<file path="config.mk">
export PLATFORM = asap7
export DESIGN_NAME = mux4_1_rr
export DESIGN_NICKNAME = d
export VERILOG_FILES = /design/src/rtl/mux4_1_rr.sv
export SDC_FILE = /design/constraint.sdc
export NUM_CORES = 1
export LEC_CHECK = 0
export BUFFER_PORTS_ARGS = -buffer_cell BUFx2_ASAP7_75t_R
export CAP_MARGIN = 20
export CORE_MARGIN = 2
export CORE_UTILIZATION = 29
export CORNER = TC
export CTS_BUF_LIST = BUFx4_ASAP7_75t_R BUFx8_ASAP7_75t_R BUFx16f_ASAP7_75t_R
export DETAILED_ROUTE_END_ITERATION = 10
export GPL_ROUTABILITY_DRIVEN = 0
export PLACE_DENSITY_LB_ADDON = 0.2
export SLEW_MARGIN = 10
export SYNTH_ARGS = -nofsm -noshare
export SYNTH_HDL_FRONTEND = slang
export SYNTH_SLANG_ARGS = --single-unit
</file>
<file path="constraint.sdc">
# times in ps, capacitances in fF
create_clock -name clk -period 250 [get_ports clk]
set_clock_uncertainty 15 [all_clocks]
set_input_delay 50 -clock clk [delete_from_list [all_inputs] [get_ports clk]]
set_output_delay 50 -clock clk [all_outputs]
set_load 5 [all_outputs]
</file>
<file path="src/rtl/mux4_1_rr.sv">
// 4:1 round-robin merging multiplexer with one registered output stage.
// Optional packet locking is enabled by defining MUX4_PKT_LOCK_EN.
module mux4_1_rr #(
    parameter int WIDTH = 1
) (
    input  logic                 clk,
    input  logic                 rst,
    input  logic [4*WIDTH-1:0]   X,
    input  logic [3:0]           x_valid,
    output logic [3:0]           x_ready,
    input  logic [3:0]           x_last,
    output logic [WIDTH-1:0]     Y,
    output logic [1:0]           sel,
    output logic                 y_valid,
    input  logic                 y_ready
);

    logic [WIDTH-1:0] ch_data [4];
    logic [1:0]       cand    [4];

    logic [1:0]       ptr_q;
    logic [WIDTH-1:0] y_q;
    logic [1:0]       sel_q;
    logic             y_valid_q;

    logic             load;
    logic [1:0]       rr_grant;
    logic             rr_found;
    logic [1:0]       grant;
    logic             grant_valid;

    // cand[k] is the channel examined at priority rank k (ptr+1 first, ptr last)
    generate
        for (genvar gi = 0; gi < 4; gi++) begin : g_chan
            assign ch_data[gi] = X[gi*WIDTH +: WIDTH];
            assign cand[gi]    = ptr_q + 2'(gi + 1);
            assign x_ready[gi] = !rst && load && grant_valid && (grant == 2'(gi));
        end
    endgenerate

    assign load = !y_valid_q || y_ready;

    always_comb begin
        rr_grant = ptr_q;
        rr_found = 1'b0;
        for (int k = 0; k < 4; k++) begin
            if (!rr_found && x_valid[cand[k]]) begin
                rr_grant = cand[k];
                rr_found = 1'b1;
            end
        end
    end

`ifdef MUX4_PKT_LOCK_EN
    typedef enum logic {IDLE, LOCKED} state_t;

    state_t     state_q;
    logic [1:0] lock_ch_q;

    // While a packet is open only its channel may advance, even if it stalls
    always_comb begin
        if (state_q == LOCKED) begin
            grant       = lock_ch_q;
            grant_valid = x_valid[lock_ch_q];
        end else begin
            grant       = rr_grant;
            grant_valid = rr_found;
        end
    end
`else
    logic unused_x_last;

    assign unused_x_last = ^x_last;
    assign grant         = rr_grant;
    assign grant_valid   = rr_found;
`endif

    always_ff @(posedge clk) begin
        if (rst) begin
            y_q       <= '0;
            sel_q     <= 2'd0;
            y_valid_q <= 1'b0;
            ptr_q     <= 2'd3;
`ifdef MUX4_PKT_LOCK_EN
            state_q   <= IDLE;
            lock_ch_q <= 2'd0;
`endif
        end else if (load) begin
            if (grant_valid) begin
                y_q       <= ch_data[grant];
                sel_q     <= grant;
                y_valid_q <= 1'b1;
                ptr_q     <= grant;
`ifdef MUX4_PKT_LOCK_EN
                case (state_q)
                    IDLE: begin
                        if (!x_last[grant]) begin
                            state_q   <= LOCKED;
                            lock_ch_q <= grant;
                        end
                    end
                    LOCKED: begin
                        if (x_last[lock_ch_q]) begin
                            state_q <= IDLE;
                        end
                    end
                    default: state_q <= IDLE;
                endcase
`endif
            end else begin
                y_valid_q <= 1'b0;
            end
        end
    end

    assign Y       = y_q;
    assign sel     = sel_q;
    assign y_valid = y_valid_q;

endmodule

</file>
==> summary.txt, run 1 <==
Synth
  • Post-Syn Instances: 55
  • Synth Warn #: 1
  • Synth Flop Type: DFFHQNx1
  • Synth cell count leaders: INVx1, DFFHQNx1, NAND2x1
  • Syn Nets: 70
  • Asr flop ratio synth: 0%
  • Seq/Total Area, Yosys: between 20% and 30%
  • Area contributors post-synth: DFFHQNx1, NAND2x1, INVx1, OA211x2, AO21x1
  • Most frequent cell after synthesis: INVx1
  • Syn avg cell area: 0.113 um^2
  • Top-area cell type share of the netlist area: 28.2%
  • Post-Syn Area: 6.21 um^2
  • Netlist cell types: 18
  • Yosys reg bits: 6
  • Cell taking the most area after synthesis: DFFHQNx1

Global route
  • Largest net degree at the start of global routing: 7
  • Overall Global Routing Usage: under 10%
  • Grt ovf: 0
  • First-pass GRT wire length: 241 um
  • Vias in the first global route: 548

Timing
  • Fin crit share: 126%
  • Highest clock rate: 3170 MHz
  • Max_slew headroom: ~82%
  • Slew Limit Fails: 0
  • Min cycle time layout: 315 ps
  • Slew @ Worst Pin: 56.6 ps
  • Endpoints failing setup: 4
  • RSZ-0062 raised after global routing: yes
  • Worst Setup Slack, final: -65.0 ps
  • Hold_ws: 24.7 ps
  • Final-report hold violation count: 0

Pwr
  • Design Power: 126 uW
  • Pwr Density: 11700 nW/um^2
  • Leakage power: 0.00966 uW
  • Peak supply drop: 3.83 mV

Placement
  • Post-DP HPWL: 136 um
  • Port Buffer Count: 18
  • Placed instance area: 10.0 um^2
  • Post-Place Setup Slack: -38.3 ps

Routing
  • Final wirelength: 149 um
  • DRC: 0
  • Initial DRC count: 7
  • Antenna-violating nets left: 0
  • TritonRoute pass-1 iters: 2
  • Vias after detailed routing: roughly 590
  • DR vias/cell: 4.64
  • DR WL/cell: approximately 1.2 um

Die
  • Initial core utilization: 31.7%
  • Core region area: 19.6 um^2
  • FP Rows: 16
  • Die area: around 74 um^2
  • Die height: 8.63 um
  • # IOs: 23
  • Die width: 8.63 um

Status
  • Failing checks: negative setup slack
  • Status: finished, violations left

Layout
  • Fill cells: 122
  • Multi-input gate area: 4.08 um^2
  • Layout cell share with drive strength beyond 1: 56.4%
  • Sequential Area: ~1.7 um^2
  • NumNets Final: between 100 and 150
  • Layout area overhead: 73.2%
  • ANT cells: 0
  • Finished Core Util: 54.9%
  • Finished Cell Area: roughly 11 um^2

Clock tree
  • CTS Buf Count: 3
  • Clock latency on the worst-skew pair: 45 ps
  • CTS Buffer Depth: 2
  • Worst-path clk slew: 11 ps
  • CTS tree: built
  • CTS Hold Bufs: 0
  • H-tree depth: 1
  • Clk sinks: 6
  • Root Driver: BUFx4

Critical path
  • Worst setup SP type: flop
  • Critical Path RT: 185 ps
  • CP Class: reg2out
  • Element type at the critical path end: output pin
  • Reg2Reg Depth: 6
  • Arrival @ worst endpoint: 250 ps
  • RR Endpoint: Y$_SDFFE_PP0P_
  • R2r setup slk: between 3 and 4 ps
  • CP max FO: 4
  • Worst setup path start: ptr_q[0]$_SDFFE_PP1P_
  • Reg2reg start: ptr_q[0]$_SDFFE_PP1P_

Min path
  • WHS Endpoint: y_valid$_SDFFE_PP0P_
  • Hold Crit Depth: 3
  • Hold Crit Class: in2reg
  • HP Start: y_ready

Flow run
  • Max_cap viols: 0
[layout by cell type (no fill, tap or decap)]
cell type,count
NOR3x2,1
NOR2x1,2
AO21x1,5
NOR2x2,1
OA21x2,2
OA211x2,4
INVx1,11
OAI22x1,2
AND2x4,2
BUFx2,14
DFFHQNx1,6
BUFx4,3
OR3x1,1
AOI21x1,2
OAI21x1,2
AND3x1,3
AND2x2,2
NAND2x1,6
BUFx3,20
AO221x2,1
BUFx6f,3
OR4x1,1
[worst max-delay path by stage]
stage                            end  slack, ps  cells after the start
after floorplan           x_ready[1]        -23                      6
after global placement    x_ready[3]        -37                      7
after detailed placement  x_ready[1]        -38                      7
after CTS                 x_ready[1]        -70                      6
after global routing      x_ready[1]        -73                      6
final                     x_ready[1]        -65                      6
[cells by family (layout without fill, tap and decap cells)]
logic type	Yosys count	after routing	synth area share, %
simple gates	19	19	29.1
flops	6	6	28.2
buf+inv	12	51	10.1
compound gates	18	18	32.6
[power by group]
group,switching (uW),internal [uW]
logic,28.7,30.4
registers,1.84,33.2
clock network,10.1,21.4
[sequential cells by signal (all words and copies together) (netlist names)]
signal	count
Y	1
y_valid	1
ptr_q	2
sel	2
[per-stage QoR]
stage	cells	setup TNS [ps]
global route	126	-272
finish	126	-239
detailed placement	120	-168
floorplan	55	-79.4
global placement	120	-160
CTS	123	-264
[worst max-delay path, stage by stage (launching register included)]
cell and delay (ps):
DFFHQNx1 61, NAND2x1 16, OA211x2 39, OA21x2 33
NOR3x2 16, AND2x4 21, BUFx6f 18
[metal layers]
layer  up-vias  GRT usage, %  routed length (um)
M7           -             0                   0
M6           0             0                   0
M5           0         0.814                   8
M4          10          2.09                  14
M3          24          4.77                  70
M2         288          4.50                  55
M1         263             -                   -
[what timing repair did]
action	CTS	global route
pin swaps	7	3
hold endpoints to repair	0	0
resized for setup	8	0
endpoints found under the setup margin	6	6
setup buffers	0	3
[layout make-up]
| type | count | area share (%) |
|---|---|---|
| well taps | 32 | 8.67 |
| multi-input cells | 37 | 37.9 |
| repair buffers | 37 | 29.8 |
| flip-flops and latches | 6 | 16.3 |
| inverters | 11 | 4.47 |
| clock buffers | 3 | 2.85 |
Note: power is estimated with default switching activity, not from simulation.
==> inputs of run 2 (changes only) <==
==> constraint.sdc (replaced) <==
# times in ps, capacitances in fF
create_clock -name clk -period 250 [get_ports clk]
set_clock_uncertainty 15 [all_clocks]
set_input_delay 75 -clock clk [delete_from_list [all_inputs] [get_ports clk]]
set_output_delay 75 -clock clk [all_outputs]
set_load 5 [all_outputs]
==> summary.txt, run 2 (synthesis gave the netlist of run 1 again) <==
Critical path
  • Reg2reg start: ptr_q[0]$_SDFFE_PP1P_
  • Critical Path RT: 160 ps (-25 ps)
  • R2r setup slk: -2 ps (-5 ps)
  • RR Endpoint: sel[0]$_SDFFE_PP0P_
  • Reg2Reg Depth: 6 (unchanged)
  • CP max FO: 4 (unchanged)
  • Arrival @ worst endpoint: 260 ps (+10 ps)
  • CP Class: reg2out
  • Worst setup SP type: flop
  • Element type at the critical path end: output pin

Min path
  • HP Start: y_ready
  • Hold Crit Depth: 3 (unchanged)
  • WHS Endpoint: y_valid$_SDFFE_PP0P_
  • Hold Crit Class: in2reg

Layout
  • ANT cells: 0 (unchanged)
  • Most frequent cells in the layout: BUFx3, BUFx2, INVx1
  • NumNets Final: 108 (-2.7%)
  • Final cell count without fillers: 123 (-2.4%)
  • Fill cells: 122 (unchanged)
  • Finished Cell Area: 10.6 um^2 (-1.5%)
  • Layout cell share with drive strength beyond 1: 58.2% (+1.9 points)
  • Commonest non-fill, non-tap cell in the layout: BUFx3
  • Layout area overhead: 70.7%

Clock tree
  • Worst-path clk slew: 12 ps (about the same)
  • H-tree depth: 1 (unchanged)
  • CTS tree: built
  • Clock latency on the worst-skew pair: 45 ps (about the same)
  • Clk sinks: 6 (unchanged)
  • CTS Hold Bufs: 0 (unchanged)
  • Root Driver: BUFx4
  • CTS Buffer Depth: 2 (unchanged)
  • CTS Buf Count: 3 (unchanged)

Routing
  • Final wirelength: 148 um (-0.67%)
  • DR vias/cell: 4.61 (-0.71%)
  • DR WL/cell: 1.20 um (+1.8%)
  • Initial DRC count: 2 (-5)
  • DRC: 0 (unchanged)
  • Vias after detailed routing: 567 (-3.1%)
  • TritonRoute pass-1 iters: 2 (unchanged)
  • Antenna-violating nets left: 0 (unchanged)

Status
  • Failing checks: negative setup slack
  • Status: finished, violations left

Timing
  • Slew Limit Fails: 0 (unchanged)
  • Highest clock rate: 2860 MHz (-10%)
  • Fin crit share: 140% (+14 points)
  • RSZ-0062 raised after global routing: yes
  • Slew @ Worst Pin: 61.0 ps (+4.39 ps)
  • TNS Setup: -383 ps (-144 ps)
  • Final-report hold violation count: 0 (unchanged)
  • Endpoints failing setup: 6 (+2)
  • Max_slew headroom: 80.9% (-1.4 points)
  • Worst Setup Slack, final: -99.9 ps (-34.9 ps)
  • Min cycle time layout: 350 ps (+34.9 ps)

Global route
  • Overall Global Routing Usage: 2.66% (+0.18 points)
  • Vias in the first global route: 615 (+12%)
  • Largest net degree at the start of global routing: 5 (-2)
  • First-pass GRT wire length: 255 um (+5.8%)
  • Grt ovf: 0 (unchanged)

Placement
  • Post-Place Setup Slack: -88.9 ps (-50.7 ps)
  • Placed Instances: 120 (unchanged)
  • Placed instance area: 10.0 um^2 (unchanged)
  • Post-DP HPWL: 139 um (+2.1%)
  • Port Buffer Count: 18 (unchanged)

Pwr
  • Pwr Density: 11700 nW/um^2 (+0.60%)
  • Peak supply drop: 5.34 mV (+39%)
  • Leakage power: 0.00948 uW (-1.9%)
  • Design Power: 124 uW (-0.90%)

Die
  • Initial core utilization: 31.7% (unchanged)
  • Die width: 8.63 um (unchanged)
  • Die area: 74.4 um^2 (unchanged)
  • Die height: 8.63 um (unchanged)
  • # IOs: 23 (unchanged)
  • Core region area: 19.6 um^2 (unchanged)
  • FP Rows: 16 (unchanged)

Flow run
  • Max_cap viols: 0 (unchanged)
-- run 2: per-layer routing --
layer / global-route usage (%) / share of wire (%) / vias to the layer above / routed length [um]
M7: 0 / 0 / - / 0
M6: 0 / 0 / 0 / 0
M5: 1.95 / 14 / 0 / 20
M4: 1.82 / 8.1 / 15 / 12
M3: 4.97 / 45 / 34 / 66
M2: 4.41 / 33 / 261 / 49
M1: - / - / 257 / -
-- run 2: worst max path at each step --
stage / depth (start not counted) / slack [ps] / to / from
3_5_place_dp: 6 / -89 / x_ready[1] / x_valid[1]
6_report: 6 / -100 / x_ready[1] / ptr_q[0]$_SDFFE_PP1P_
5_1_grt: 6 / -110 / x_ready[1] / ptr_q[0]$_SDFFE_PP1P_
4_1_cts: 6 / -102 / x_ready[3] / ptr_q[0]$_SDFFE_PP1P_
2_1_floorplan: 6 / -46 / x_ready[1] / x_valid[1]
3_3_place_gp: 6 / -87 / x_ready[1] / x_valid[1]
-- run 2: metrics by stage --
step	hold slack [ps]	util [%]
floorplan	49.1	-
CTS	49.5	54.0
global placement	51.5	51.1
finish	49.6	54.1
global route	49.6	54.1
detailed placement	53.0	51.1
-- run 2: timing repair --
action | in CTS | in global routing
setup endpoints to repair | 7 | 7
pin swaps | 7 | 1
resized for setup | 12 | 1
setup buffers | 1 | 0
-- run 2: critical path, cell delays in order (launching register included) --
cell      delay [ps]
DFFHQNx2          71
NAND2x1           20
OA211x2           30
OA21x2            31
NOR3x2            16
AND2x4            26
BUFx6f            18
-- run 2: final cells by class --
| type | count | area (um^2) | share of cell area [%] |
|---|---|---|---|
| Clock buffer | 3 | 0.306 | 2.89 |
| Inverter | 11 | 0.496 | 4.68 |
| Multi-Input combinational cell | 37 | 4.14 | 39.1 |
| Sequential cell | 6 | 1.76 | 16.6 |
| Tap cell | 32 | 0.933 | 8.80 |
| Timing Repair Buffer | 34 | 2.96 | 27.9 |
-- run 2: where the power goes --
part	total (uW)	leakage [uW]	internal, uW	switching [uW]
logic	57.2	0.00771	29.0	28.2
clock network	31.6	0.000358	21.4	10.3
registers	35.6	0.00141	33.3	2.29
total	124	0.00948	83.7	40.8
